File: src/rtl/irq_request_reg.sv
// Interrupt request register front end: per-line synchroniser, edge/level sensing,
// pending hold until acknowledge, and request freeze during INTA.

module irq_request_lane #(
    parameter int SYNC_STAGES = 2
) (
    input  logic clk,
    input  logic rst,
    input  logic line_i,
    input  logic level_i,
    input  logic init_i,
    input  logic freeze_i,
    input  logic ack_i,
    output logic irr_o
);

    logic [SYNC_STAGES-1:0] sync_q;
    logic s, edge_det, set_edge;
    logic prev_q, lvl_q;
    logic pend_q, pend_d;
    logic irr_q, irr_d;

    assign s        = sync_q[SYNC_STAGES-1];
    assign edge_det = s & ~prev_q;
    assign irr_o    = irr_q;

    always_ff @(posedge clk) begin
        if (rst) begin
            sync_q <= '0;
            prev_q <= 1'b0;
            lvl_q  <= 1'b0;
            pend_q <= 1'b0;
            irr_q  <= 1'b0;
        end else begin
            sync_q[0] <= line_i;
            for (int k = 1; k < SYNC_STAGES; k++) sync_q[k] <= sync_q[k-1];
            // Tracking s every cycle also covers init: a line already high yields no edge.
            prev_q <= s;
            lvl_q  <= level_i;
            pend_q <= pend_d;
            irr_q  <= irr_d;
        end
    end

    always_comb begin
        set_edge = 1'b0;
        pend_d   = pend_q;
        irr_d    = irr_q;
        if (init_i) begin
            irr_d  = 1'b0;
            pend_d = 1'b0;
        end else if (level_i) begin
            pend_d = 1'b0;
            if (!freeze_i) irr_d = s;
            if (ack_i)     irr_d = 1'b0;
        end else begin
            if (freeze_i) begin
                pend_d = pend_q | edge_det;
            end else begin
                set_edge = edge_det | pend_q;
                pend_d   = 1'b0;
            end
            // Leaving level mode drops the level-derived request; a fresh set beats an ack.
            if (lvl_q)    irr_d = 1'b0;
            if (ack_i)    irr_d = 1'b0;
            if (set_edge) irr_d = 1'b1;
        end
    end

endmodule

module irq_request_reg #(
    parameter int NUM_IRQ     = 8,
    parameter int IDX_W       = $clog2(NUM_IRQ),
    parameter int SYNC_STAGES = 2
) (
    input  logic               clk,
    input  logic               rst,
    input  logic [NUM_IRQ-1:0] irq_lines,
    input  logic [NUM_IRQ-1:0] trig_mode,
    input  logic               init,
    input  logic               freeze,
    input  logic               ack,
    input  logic [IDX_W-1:0]   ack_idx,
    output logic [NUM_IRQ-1:0] irr,
    output logic               any_req,
    output logic               spurious
);

    logic [NUM_IRQ-1:0] ack_hot;
    logic               hit;
    logic               spurious_q, spurious_d;

    for (genvar i = 0; i < NUM_IRQ; i++) begin : g_lane
        assign ack_hot[i] = ack && (ack_idx == IDX_W'(i));

        irq_request_lane #(
            .SYNC_STAGES(SYNC_STAGES)
        ) u_lane (
            .clk      (clk),
            .rst      (rst),
            .line_i   (irq_lines[i]),
            .level_i  (trig_mode[i]),
            .init_i   (init),
            .freeze_i (freeze),
            .ack_i    (ack_hot[i] & irr[i]),
            .irr_o    (irr[i])
        );
    end

    // Out-of-range indices decode to no lane, so they fall out as misses.
    assign hit        = |(ack_hot & irr);
    assign spurious_d = ack & ~init & ~hit;
    assign any_req    = |irr;
    assign spurious   = spurious_q;

    always_ff @(posedge clk) begin
        if (rst) spurious_q <= 1'b0;
        else     spurious_q <= spurious_d;
    end

endmodule

File: config.mk
export PLATFORM = asap7
export DESIGN_NAME = irq_request_reg
export DESIGN_NICKNAME = d
export VERILOG_FILES = /design/src/rtl/irq_request_reg.sv
export SDC_FILE = /design/constraint.sdc
export NUM_CORES = 1
export LEC_CHECK = 0
export BUFFER_PORTS_ARGS = -buffer_cell BUFx3_ASAP7_75t_R
export CAP_MARGIN = 20
export CORE_UTILIZATION = 54
export CORNER = TC
export DETAILED_ROUTE_END_ITERATION = 10
export GPL_TIMING_DRIVEN = 0
export PLACE_DENSITY = 0.79
export SYNTH_ARGS = -nofsm -noshare
export SYNTH_HDL_FRONTEND = slang
export SYNTH_SLANG_ARGS = --single-unit
File: constraint.sdc
# times in ps, capacitances in fF
create_clock -name clk -period 209 [get_ports clk]
set_clock_uncertainty 20 [all_clocks]
set_input_delay 41.8 -clock clk [delete_from_list [all_inputs] [get_ports clk]]
set_output_delay 41.8 -clock clk [all_outputs]
set_load 1 [all_outputs]
---- After elaboration in Yosys (flattened, before gate mapping) ----
Index checks and enable logic that the tools add are counted.
storage, ports and cells
  register bits ........................... 49
  input bits .............................. 24
  output and inout bits ................... 10
operators by class
  equality and inequality tests ........... 15
  multiplexer cells ....................... 72
  bitwise gates (word level) .............. 38
  reductions and logical operators ........ 36
operator list
  kind                                                                     number
  1-bit 2-to-1 mux                                                         72
  4-bit nonzero test                                                       8
  4-bit OR reduction                                                       8
  3-bit by 2-bit inequality test with 1-bit output, second input constant  8
  1-bit bitwise AND                                                        18
  2-bit AND reduction                                                      8
  8-bit OR reduction                                                       2
  3-bit equality test, second input constant                               4
  1-bit NOT                                                                11
  8-bit bitwise AND                                                        1
  1-bit logical AND                                                        8
  1-bit bitwise OR                                                         8
  3-bit by 2-bit equality test with 1-bit output, second input constant    2
  3-bit by 1-bit equality test with 1-bit output, second input constant    1
  3-bit logical NOT                                                        1
  2-bit OR reduction                                                       1

---- Longest topological paths before layout ----
Gate-level depths: netlist of the first run.
  depth after elaboration ................. 8
  gate-level depth with buffers ........... 5
  depth with buffers taken out ............ 4

---- Hierarchy ----
From an unflattened synthesis of the first run, not the netlist that was laid out.
second synthesis, totals
  cell total of the unflattened synthesis .. 232
  area total of the unflattened synthesis .. 30.195 µm²
by module, submodules not included
  module            times used  cells each  area an instance (µm²)
  irq_request_lane  8           25          3.339
  irq_request_reg   1           32          3.485

---- Worst setup path before layout of the first run ----
No wires, ideal clock.
  kind .................................... reg-to-output
  from .................................... register g_lane[6].u_lane.irr_q
  to ...................................... output port any_req
  arrival ................................. 142.1 ps
  required time ........................... 147.2 ps
  slack ................................... 5.1 ps
  stages on the path, launching flop included .. 4
  cells stage by stage .................... DFFHQNx1 AND4x1 AND5x1 INVx1
between the ends
  cells in the longest elaborated chain, start to end .. 1
ends and longest elaborated chain
  what                    RTL line  source
  start, declared         21        logic irr_q, irr_d;
  start signal, assigned  41        irr_q <= irr_d;
  8-bit OR reduction      114       assign any_req = |irr;
  end, declared           86        output logic any_req,
No other way between the ends.

---- Worst setup path after layout of the first run ----
  from .................................... register g_lane[3].u_lane.irr_q
  to ...................................... output port any_req
between the ends
  cells in the longest elaborated chain, start to end .. 1
ends and longest elaborated chain
  what                    RTL line
  start, declared         21
  start signal, assigned  41
  8-bit OR reduction      114
No other way between the ends.

==> summary.md, run 1 <==
- 0.07497 — Global Route Usage Sum
- 39 um — routed wl M4
- 0.03288 uW — Leakage
- 1919 — vias in the first global route
- 34 — IO Pins
- 3576 MHz — peak clock frequency supported by timing
- 0.5091 — sequential-to-total area share from yosys stat
- 340 — non-filler cells, final
- -21 ps — FF-to-FF setup slack
- DFFHQNx1 — cell with the most instances after synthesis
- 23 — Yosys cell types
- 820 um — global-route wire length before repair
- 9.209 um — DIE WIDTH
- g_lane[3].u_lane.irr_o$_SDFFE_PP0P_ — worst setup path startpoint
- 0 — Async SR Flop Fraction
- 49 — FF+latch count, synth
- 0 — antenna violation net count after detailed routing
- 6 — cell count of the worst reg-to-reg path
- 2025 — vias after detailed routing
- 26 — row count
- M5 — uppermost routed layer
- 193 um — routed length on M2
- 84.81 sq um — die area
- 330.5 um — sum of net half-perimeters after detailed placement
- any_req — destination of the critical timing path
- 147 ps — required time worst endpoint
- in2reg — Worst Hold Class
- 30 — port buffer count
- 1.338 — part of the cycle the worst path needs
- 32.21 sq um — cell area reported after detailed placement
- 0.5091 — area share of the largest cell type after synthesis
- g_lane[7].u_lane.irr_o$_SDFFE_PP0P_ — reg2reg start
- 311 — Net count, final
- 1.450 um — DR WL/cell
- 9.209 um — Vert. Die Dim
- 290 — total placed cells including tap cells
- built — clock tree from TritonCTS
- setup timing — violated checks
- -70.61 ps — final setup margin
- 0.4549 — share of layout cells above drive strength 1
- 238 um — length of routed M3 wiring
- 15 — maximum number of pins on one net before global-route repair
- 0 — Final Max Tran Viols
- 2900 uV — Max rail drop VDD
- 0.7752 — worst slew margin relative to its limit
- DFFHQNx1 — cell taking the most area after synthesis
- DFFHQNx1 — Top FF cell, synth
- 0 — DRC violation count after routing
- 493 um — total wire length after detailed routing
- 4 — drt pass-1 iters
- 10 — number of failing setup endpoints in the final timing report
- 2 — H-tree level count
- 36.32 sq um — post-route design area
- 41 ps — clock-pin slew on the worst setup and hold paths
- primary output — Critical Path Sink Type
- 13230 mW/mm^2 — ratio of total power to cell area
- 71.92 ps — Worst Max-Slew Pin Slew
- 5.956 — mean number of vias per cell
- 0.1349 sq um — average instance area after synthesis
- 50.42 sq um — core area
- 218 ps — arrival time at the worst endpoint
- 0 — remaining global-route overflow
- 208 — Post-Synthesis Cells
- 28.07 sq um — post-synthesis instance area
- reg2out — crit path kind
- 0.5567 — initial core utilization
- BUFx2 — master cell of the clock root buffer
- 0 — final hold violation count
- DFFHQNx1 51%, AND2x2 8.1%, AO32x1 6.6%, NOR2x1 5.6%, INVx1 4.8% — cell types with the largest area share after synthesis
- true — unrepaired setup endpoints after global routing
- 232 — Post-Syn Nets
- spurious$_SDFF_PP0_ — capture point of the worst reg-to-reg path
- 49 x DFFHQNx1, 31 x INVx1, 26 x AND2x2, 18 x NOR2x1, 16 x AO32x1 — cell types with the highest counts after synthesis
- 0.5246 — GP Congestion
- 5 — TritonCTS buffer count
- 3.006 ps — final hold slack
- 0 — final antenna diode count
- 1 — warnings from Yosys
- flop — type of origin of the critical path
- complete, but fails checks — run status
- 279.6 ps — Final Critical Period
- 0 — Max-cap violations
- 56 ps — clock network latency to the later pin of the worst-skew pair
- 22 — number of DRC markers in iteration 0
- 3 — maximum net fanout on the critical path
- 29.40% — Area Overhead vs Synth
- 2 — clock buffer depth
- 49 — # clock sinks
[state kept, by name, summed over array words and instances (netlist names)]
signal	flops
g_lane.u_lane.lvl_q	8
g_lane.u_lane.sync_q	16
g_lane.u_lane.prev_q	8
g_lane.u_lane.irr_o	8
g_lane.u_lane.pend_q	8
spurious	1
[repair_timing]
item	CTS	global route
endpoints found under the setup margin	9	11
hold buffers	36	3
setup buffers	10	0
pin swaps	2	5
hold endpoints to repair	39	3
gates cloned	0	0
resized for setup	8	3
[critical path, stage by stage, from the launching register on]
cell and delay [ps]:
DFFHQNx1 65, AND4x1 33, AND5x1 37, INVx1 9, BUFx3 18
[area by class of cell]
class                           instances  area, sq um
Buffer                                  9       0.9040
Clock buffer                            7       0.5540
Clock inverter                          1      0.07290
Fill cell                             269        14.10
Inverter                               31        1.443
Multi-Input combinational cell        113        11.11
Sequential cell                        49        14.29
Tap cell                               52        1.516
Timing Repair Buffer                   78        6.430
[power breakdown]
part	total, uW	switching (uW)	internal [uW]
registers	286	4.09	282
clock network	125	84.9	39.8
logic	69.4	30.5	38.9
[placed cells by master, fill, tap and decap left out, types with 2 or more instances in the layout]
cell type / netlist / final
BUFx6f: 2 / 5
NAND2x1: 11 / 11
AO21x1: 9 / 9
NOR2x1: 18 / 18
AND2x2: 26 / 26
INVx2: 0 / 6
AO32x1: 16 / 16
OR4x1: 4 / 4
OR3x1: 4 / 4
BUFx2: 10 / 47
OR5x1: 2 / 2
AOI21x1: 8 / 8
BUFx3: 2 / 40
DFFHQNx1: 49 / 49
BUFx4f: 1 / 2
INVx1: 31 / 25
AND3x1: 8 / 8
[stage by stage]
stage	setup TNS, ps	setup WS (ps)	utilization	total power [uW]
finish	-261.9	-70.61	0.7204	480.4
global placement	-241.7	-23.89	0.6388	353.8
detailed placement	-261.8	-26.21	0.6388	354.5
global route	-343.0	-79.26	0.7204	493.0
CTS	-274.4	-71.21	0.7152	479.4
floorplan	0	5.057	-	335.0
[per-layer routing]
layer	global-route usage	vias to the layer above
M7	0	-
M6	0	0
M5	0.03080	0
M4	0.02806	26
M3	0.1471	101
M2	0.1603	1059
M1	-	839
[worst min-delay path by stage]
stage	from	to	slack, ps	cells after the start
6_report	trig_mode[4]	g_lane[4].u_lane.pend_q$_SDFF_PP0_	3	4
5_1_grt	trig_mode[3]	g_lane[3].u_lane.pend_q$_SDFF_PP0_	0.2	4
4_1_cts	trig_mode[4]	g_lane[4].u_lane.pend_q$_SDFF_PP0_	0.4	4
3_5_place_dp	g_lane[5].u_lane.sync_q[0]$_SDFF_PP0_	g_lane[5].u_lane.sync_q[1]$_SDFF_PP0_	29	1
3_3_place_gp	g_lane[0].u_lane.sync_q[0]$_SDFF_PP0_	g_lane[0].u_lane.sync_q[1]$_SDFF_PP0_	29	1
2_1_floorplan	irq_lines[0]	g_lane[0].u_lane.sync_q[0]$_SDFF_PP0_	28	1
[cells by family after synthesis]
group	Yosys count	synth area share
and+or+nand+nor	77	0.2551
DFF	49	0.5091
AOI/OAI and AO/OA	36	0.1408
buffers and inverters	46	0.09506
(Power assumes the default switching activity.)
==> inputs of run 2 (changes only) <==
- CORE_UTILIZATION: 54 -> 25
- PLACE_DENSITY: 0.79 -> 0.45
==> run 2 against run 1 <==
Against the previous run:
- the run still ends with setup timing unresolved
- power is 6.8% higher
- clock-buffer cell count is 1 higher
- sequential cell count unchanged
- highest routed layer unchanged
==> summary.md, run 2 (synthesized netlist as in run 1, its figures left out) <==
- reg2out — crit path kind
- 0 — final antenna diode count
- 2 — clock buffer depth
- 108.0 sq um — core area
- 0 — DRC violation count after routing
- 63 ps — peak per-stage delay on the critical path
- 32.78% — Area Overhead vs Synth
- 0.7894 — worst slew margin relative to its limit
- 0.558 — sequential cell fraction of total power
- 16 — number of flip-flops in the largest register
- 310 — Net count, final
- 0.307 — clock network fraction of design power
- 280.8 ps — Final Critical Period
- -71.85 ps — final setup margin
- 15 — maximum number of pins on one net before global-route repair
- -287.3 ps — Setup TNS Final
- 2.855 ps — final hold slack
- 30 — port buffer count
- 56 — number of DRC markers in iteration 0
- simple AND/OR/NAND/NOR gates — top cell family by delay on the critical path
- 0.5460 — GP Congestion
- 0.4564 — share of layout cells above drive strength 1
- 0 — antenna violation net count after detailed routing
- 0 — Max-cap violations
- 49 x DFFHQNx1, 45 x BUFx2, 40 x BUFx3 — commonest cells after routing, fill and taps aside
- 396.2 um — sum of net half-perimeters after detailed placement
- 2 — maximum net fanout on the critical path
- spurious$_SDFF_PP0_ — capture point of the worst reg-to-reg path
- 10 — number of failing setup endpoints in the final timing report
- 2 — combined buffer and inverter count along the critical path
- 4 — depth of the critical timing path with buffers and inverters included
- 58 ps — clock network latency to the later pin of the worst-skew pair
- 3650 uV — Max rail drop VDD
- built — clock tree from TritonCTS
- 6 — cell count of the worst reg-to-reg path
- 13770 mW/mm^2 — ratio of total power to cell area
- g_lane.u_lane.sync_q — largest register by flop count
- 44 ps — clock-pin slew on the worst setup and hold paths
- 0.2404 — share of total power consumed by net switching
- setup timing — violated checks
- 1967 — vias after detailed routing
- 67.40 ps — Worst Max-Slew Pin Slew
- AND4x1, AND5x1, INVx1, BUFx3 — series of cell instances along the critical path
- primary output — Critical Path Sink Type
- -32.79 ps — post-place setup slack
- 389.9 uW — internal power component
- 5 — TritonCTS buffer count
- 219 ps — arrival time at the worst endpoint
- 0.136 — combinational group share of total power
- 1.344 — part of the cycle the worst path needs
- 4 — drt pass-1 iters
- 3561 MHz — peak clock frequency supported by timing
- 38 — row count
- 0 — Final Max Tran Viols
- 1985 — vias in the first global route
- 1.576 um — DR WL/cell
- 0 — final hold violation count
- 0 — remaining global-route overflow
- 34 — IO Pins
- g_lane[6].u_lane.irr_o$_SDFFE_PP0P_ — worst setup path startpoint
- 0.03363 uW — Leakage
- 49 — # clock sinks
- g_lane[7].u_lane.irr_o$_SDFFE_PP0P_ — reg2reg start
- BUFx2 — master cell of the clock root buffer
- DFFHQNx1 — slowest cell on the critical path
- 147 ps — required time worst endpoint
- 5.419 — mean number of vias per cell
- flop — type of origin of the critical path
- 123.4 uW — NetSw
- 2 — H-tree level count
- 12.60 um — Vert. Die Dim
- any_req — destination of the critical timing path
- -19 ps — FF-to-FF setup slack
- 12.60 um — DIE WIDTH
- 0.04556 — Global Route Usage Sum
- 918 um — global-route wire length before repair
- 0.2598 — initial core utilization
- true — unrepaired setup endpoints after global routing
- complete, but fails checks — run status
- 572 um — total wire length after detailed routing
- DFFHQNx1 — most common library cell in the layout ignoring fill and taps
- 158.6 sq um — die area
- in2reg — Worst Hold Class
run 2: worst min-delay path by stage:
stage	from	end	slack (ps)	depth (start not counted)
2_1_floorplan	irq_lines[0]	g_lane[0].u_lane.sync_q[0]$_SDFF_PP0_	28	1
3_3_place_gp	g_lane[5].u_lane.sync_q[0]$_SDFF_PP0_	g_lane[5].u_lane.sync_q[1]$_SDFF_PP0_	29	1
6_report	trig_mode[3]	g_lane[3].u_lane.pend_q$_SDFF_PP0_	3	4
3_5_place_dp	g_lane[5].u_lane.sync_q[0]$_SDFF_PP0_	g_lane[5].u_lane.sync_q[1]$_SDFF_PP0_	29	1
4_1_cts	trig_mode[6]	g_lane[6].u_lane.pend_q$_SDFF_PP0_	1	4
5_1_grt	trig_mode[6]	g_lane[6].u_lane.pend_q$_SDFF_PP0_	0.4	4
run 2: layout make-up:
cell class | instances | area (sq um)
Tap cell | 76 | 2.216
Sequential cell | 49 | 14.29
Clock buffer | 8 | 0.8456
Multi-Input combinational cell | 113 | 11.11
Buffer | 9 | 0.9623
Inverter | 31 | 1.473
Fill cell | 547 | 70.77
Timing Repair Buffer | 77 | 6.371
run 2: worst register-to-register path, stage delays in order (launching register included):
cell	delay [ps]
DFFHQNx1	64
BUFx3	24
BUFx6f	16
NAND2x1	7
OA211x2	35
AOI22x1	17
AND5x2	33
run 2: per-layer routing:
metal | vias up | GRT usage | wire, um | part of all wire
M7 | - | 0 | 0 | 0
M6 | 0 | 0 | 0 | 0
M5 | 0 | 0.01908 | 23 | 0.040
M4 | 21 | 0.01603 | 31 | 0.054
M3 | 69 | 0.08008 | 241 | 0.42
M2 | 1040 | 0.1097 | 275 | 0.48
M1 | 837 | - | - | -
run 2: timing repair:
item | 4_1_cts | 5_1_grt
setup buffers | 9 | 1
endpoints found under the hold margin | 39 | 1
hold buffers | 36 | 1
endpoints found under the setup margin | 10 | 11
resized for setup | 13 | 1
pin swaps | 6 | 2
run 2: power by group through the flow:
| stage | Sequential, uW | Clock [uW] | Combinational [uW] |
|---|---|---|---|
| after global routing | 287 | 169 | 73.8 |
| after floorplan | 298 | 0 | 36.5 |
| after CTS | 286 | 160 | 69.9 |
| after global placement | 299 | 0 | 56.6 |
| final | 286 | 157 | 69.7 |
| after detailed placement | 299 | 0 | 56.9 |
run 2: through the flow:
stage                     area (sq um)    util  cells  total power, uW
after floorplan                  28.07       -    208            335.0
after global placement           32.91  0.3046    314            355.4
after detailed placement         32.91  0.3046    314            355.8
after CTS                        37.09  0.3433    361            516.2
after global routing             37.27  0.3449    363            529.5
final                            37.27  0.3449    363            513.3
==> inputs of run 3 (changes only) <==
- HOLD_SLACK_MARGIN: unset -> 12.0
==> run 3 against run 2 <==
Against the previous run:
- the flow still finishes with violations (setup timing)
- wire length up 1.2%
- sequential cell count unchanged
- fmax is essentially flat
- die area did not move
- largest cell class unchanged
- largest power group unchanged
- highest routed layer unchanged
==> summary.md, run 3 (synthesized netlist as in run 1, its figures left out) <==
- 5 — TritonCTS buffer count
- -71.60 ps — final setup margin
- 30 — port buffer count
- 13430 mW/mm^2 — ratio of total power to cell area
- true — unrepaired setup endpoints after global routing
- g_lane[7].u_lane.irr_o$_SDFFE_PP0P_ — reg2reg start
- 1.524 um — DR WL/cell
- 66.40 ps — Worst Max-Slew Pin Slew
- 2024 — vias in the first global route
- complete, but fails checks — run status
- 0 — Max-cap violations
- 41 ps — clock-pin slew on the worst setup and hold paths
- reg2out — crit path kind
- 1.343 — part of the cycle the worst path needs
- 0 — final antenna diode count
- 32.91 sq um — cell area reported after detailed placement
- 5.316 — mean number of vias per cell
- 327 — Net count, final
- g_lane[1].u_lane.lvl_q$_SDFF_PP0_ — worst hold path endpoint
- 6 — cell count of the worst reg-to-reg path
- 158.6 sq um — die area
- 38.51 sq um — post-route design area
- 38 — row count
- 34 — IO Pins
- 0.4868 — share of layout cells above drive strength 1
- 49 — # clock sinks
- 0 — Final Max Tran Viols
- 3634 uV — Max rail drop VDD
- 0 — DRC violation count after routing
- 0.04596 — Global Route Usage Sum
- built — clock tree from TritonCTS
- 0.2598 — initial core utilization
- 15 — maximum number of pins on one net before global-route repair
- 380 — non-filler cells, final
- 4 — drt pass-1 iters
- 4 — number of cells on the worst hold path
- in2reg — Worst Hold Class
- 108.0 sq um — core area
- setup timing — violated checks
- 0 — antenna violation net count after detailed routing
- 0.03492 uW — Leakage
- 16 — number of flip-flops in the largest register
- 0.3564 — final core occ
- 548 — filler cell count in the final layout
- 57 ps — clock network latency to the later pin of the worst-skew pair
- 10 — number of failing setup endpoints in the final timing report
- 39 — number of DRC markers in iteration 0
- 2 — H-tree level count
- 37.19% — Area Overhead vs Synth
- BUFx2 — master cell of the clock root buffer
- 12.60 um — DIE WIDTH
- 12.60 um — Vert. Die Dim
- 3564 MHz — peak clock frequency supported by timing
- 0 — remaining global-route overflow
- 2 — maximum net fanout on the critical path
- g_lane.u_lane.sync_q — largest register by flop count
- 280.6 ps — Final Critical Period
- 0.5460 — GP Congestion
- trig_mode[1] — Hold Path Origin
- -20 ps — FF-to-FF setup slack
- 2020 — vias after detailed routing
- 927 um — global-route wire length before repair
- 62 x BUFx2, 49 x DFFHQNx1, 40 x BUFx3 — commonest cells after routing, fill and taps aside
- 0 — final hold violation count
- primary output — Critical Path Sink Type
- 219 ps — arrival time at the worst endpoint
- 147 ps — required time worst endpoint
- BUFx2 — most common library cell in the layout ignoring fill and taps
- 396.2 um — sum of net half-perimeters after detailed placement
- 2 — clock buffer depth
- 0.7925 — worst slew margin relative to its limit
- spurious$_SDFF_PP0_ — capture point of the worst reg-to-reg path
- 314 — total placed cells including tap cells
- 579 um — total wire length after detailed routing
- flop — type of origin of the critical path
-- run 3: cell types whose count changed in the layout (fill, tap and decap cells not counted) --
cell and delta:
BUFx2 +17
-- run 3: worst max-delay path by stage --
| stage | end | startpoint | cells after the start | slack [ps] |
|---|---|---|---|---|
| floorplan | any_req | g_lane[6].u_lane.irr_o$_SDFFE_PP0P_ | 3 | 5 |
| detailed placement | g_lane[0].u_lane.irr_o$_SDFFE_PP0P_ | freeze | 5 | -33 |
| global route | any_req | g_lane[2].u_lane.irr_o$_SDFFE_PP0P_ | 4 | -81 |
| finish | any_req | g_lane[7].u_lane.irr_o$_SDFFE_PP0P_ | 4 | -72 |
| CTS | any_req | g_lane[6].u_lane.irr_o$_SDFFE_PP0P_ | 4 | -74 |
| global placement | g_lane[3].u_lane.irr_o$_SDFFE_PP0P_ | freeze | 5 | -33 |
-- run 3: what timing repair did --
action	in CTS	in global routing
setup buffers	9	1
endpoints found under the setup margin	10	11
resized for setup	13	1
endpoints found under the hold margin	39	6
pin swaps	6	3
hold buffers	49	5
-- run 3: worst max-delay path, cell delays in order, from the launching register on --
cell and delay (ps):
DFFHQNx1 64, AND4x1 34, AND5x1 38, INVx1 9, BUFx3 18
-- run 3: per-layer routing --
layer  vias to the layer above  routed length [um]  share of wire  global-route usage
M1                         871                   -              -                   -
M2                        1051                 276           0.48              0.1099
M3                          78                 248           0.43             0.08234
M4                          20                  32          0.055             0.01652
M5                           0                  21          0.036             0.01756
M6                           0                   0              0                   0
M7                           -                   0              0                   0
-- run 3: report_power, final --
part / total, uW / leakage [uW] / switching [uW] / internal (uW)
Sequential: 286 / 0.0109 / 3.96 / 282
Combinational: 75.0 / 0.0230 / 32.4 / 42.6
Clock: 156 / 0.00102 / 87.0 / 69.1
Total: 517 / 0.0349 / 123 / 394
-- run 3: through the flow --
step           hold WS, ps  setup TNS, ps  worst slack, ps  power [uW]
2_1_floorplan        27.85              0            5.057       335.0
3_3_place_gp         28.92         -400.5           -33.08       355.4
3_5_place_dp         29.03         -394.0           -32.79       355.8
4_1_cts              12.37         -300.2           -73.75       520.4
5_1_grt              13.26         -372.1           -80.97       534.5
6_report             16.21         -283.1           -71.60       517.3
-- run 3: layout make-up --
class,instances,area [sq um],area share
Sequential cell,49,14.29,0.3711
Multi-Input combinational cell,113,11.11,0.2885
Timing Repair Buffer,94,7.611,0.1977
Tap cell,76,2.216,0.05755
Inverter,31,1.473,0.03824
Buffer,9,0.9623,0.02499
Clock buffer,8,0.8456,0.02196
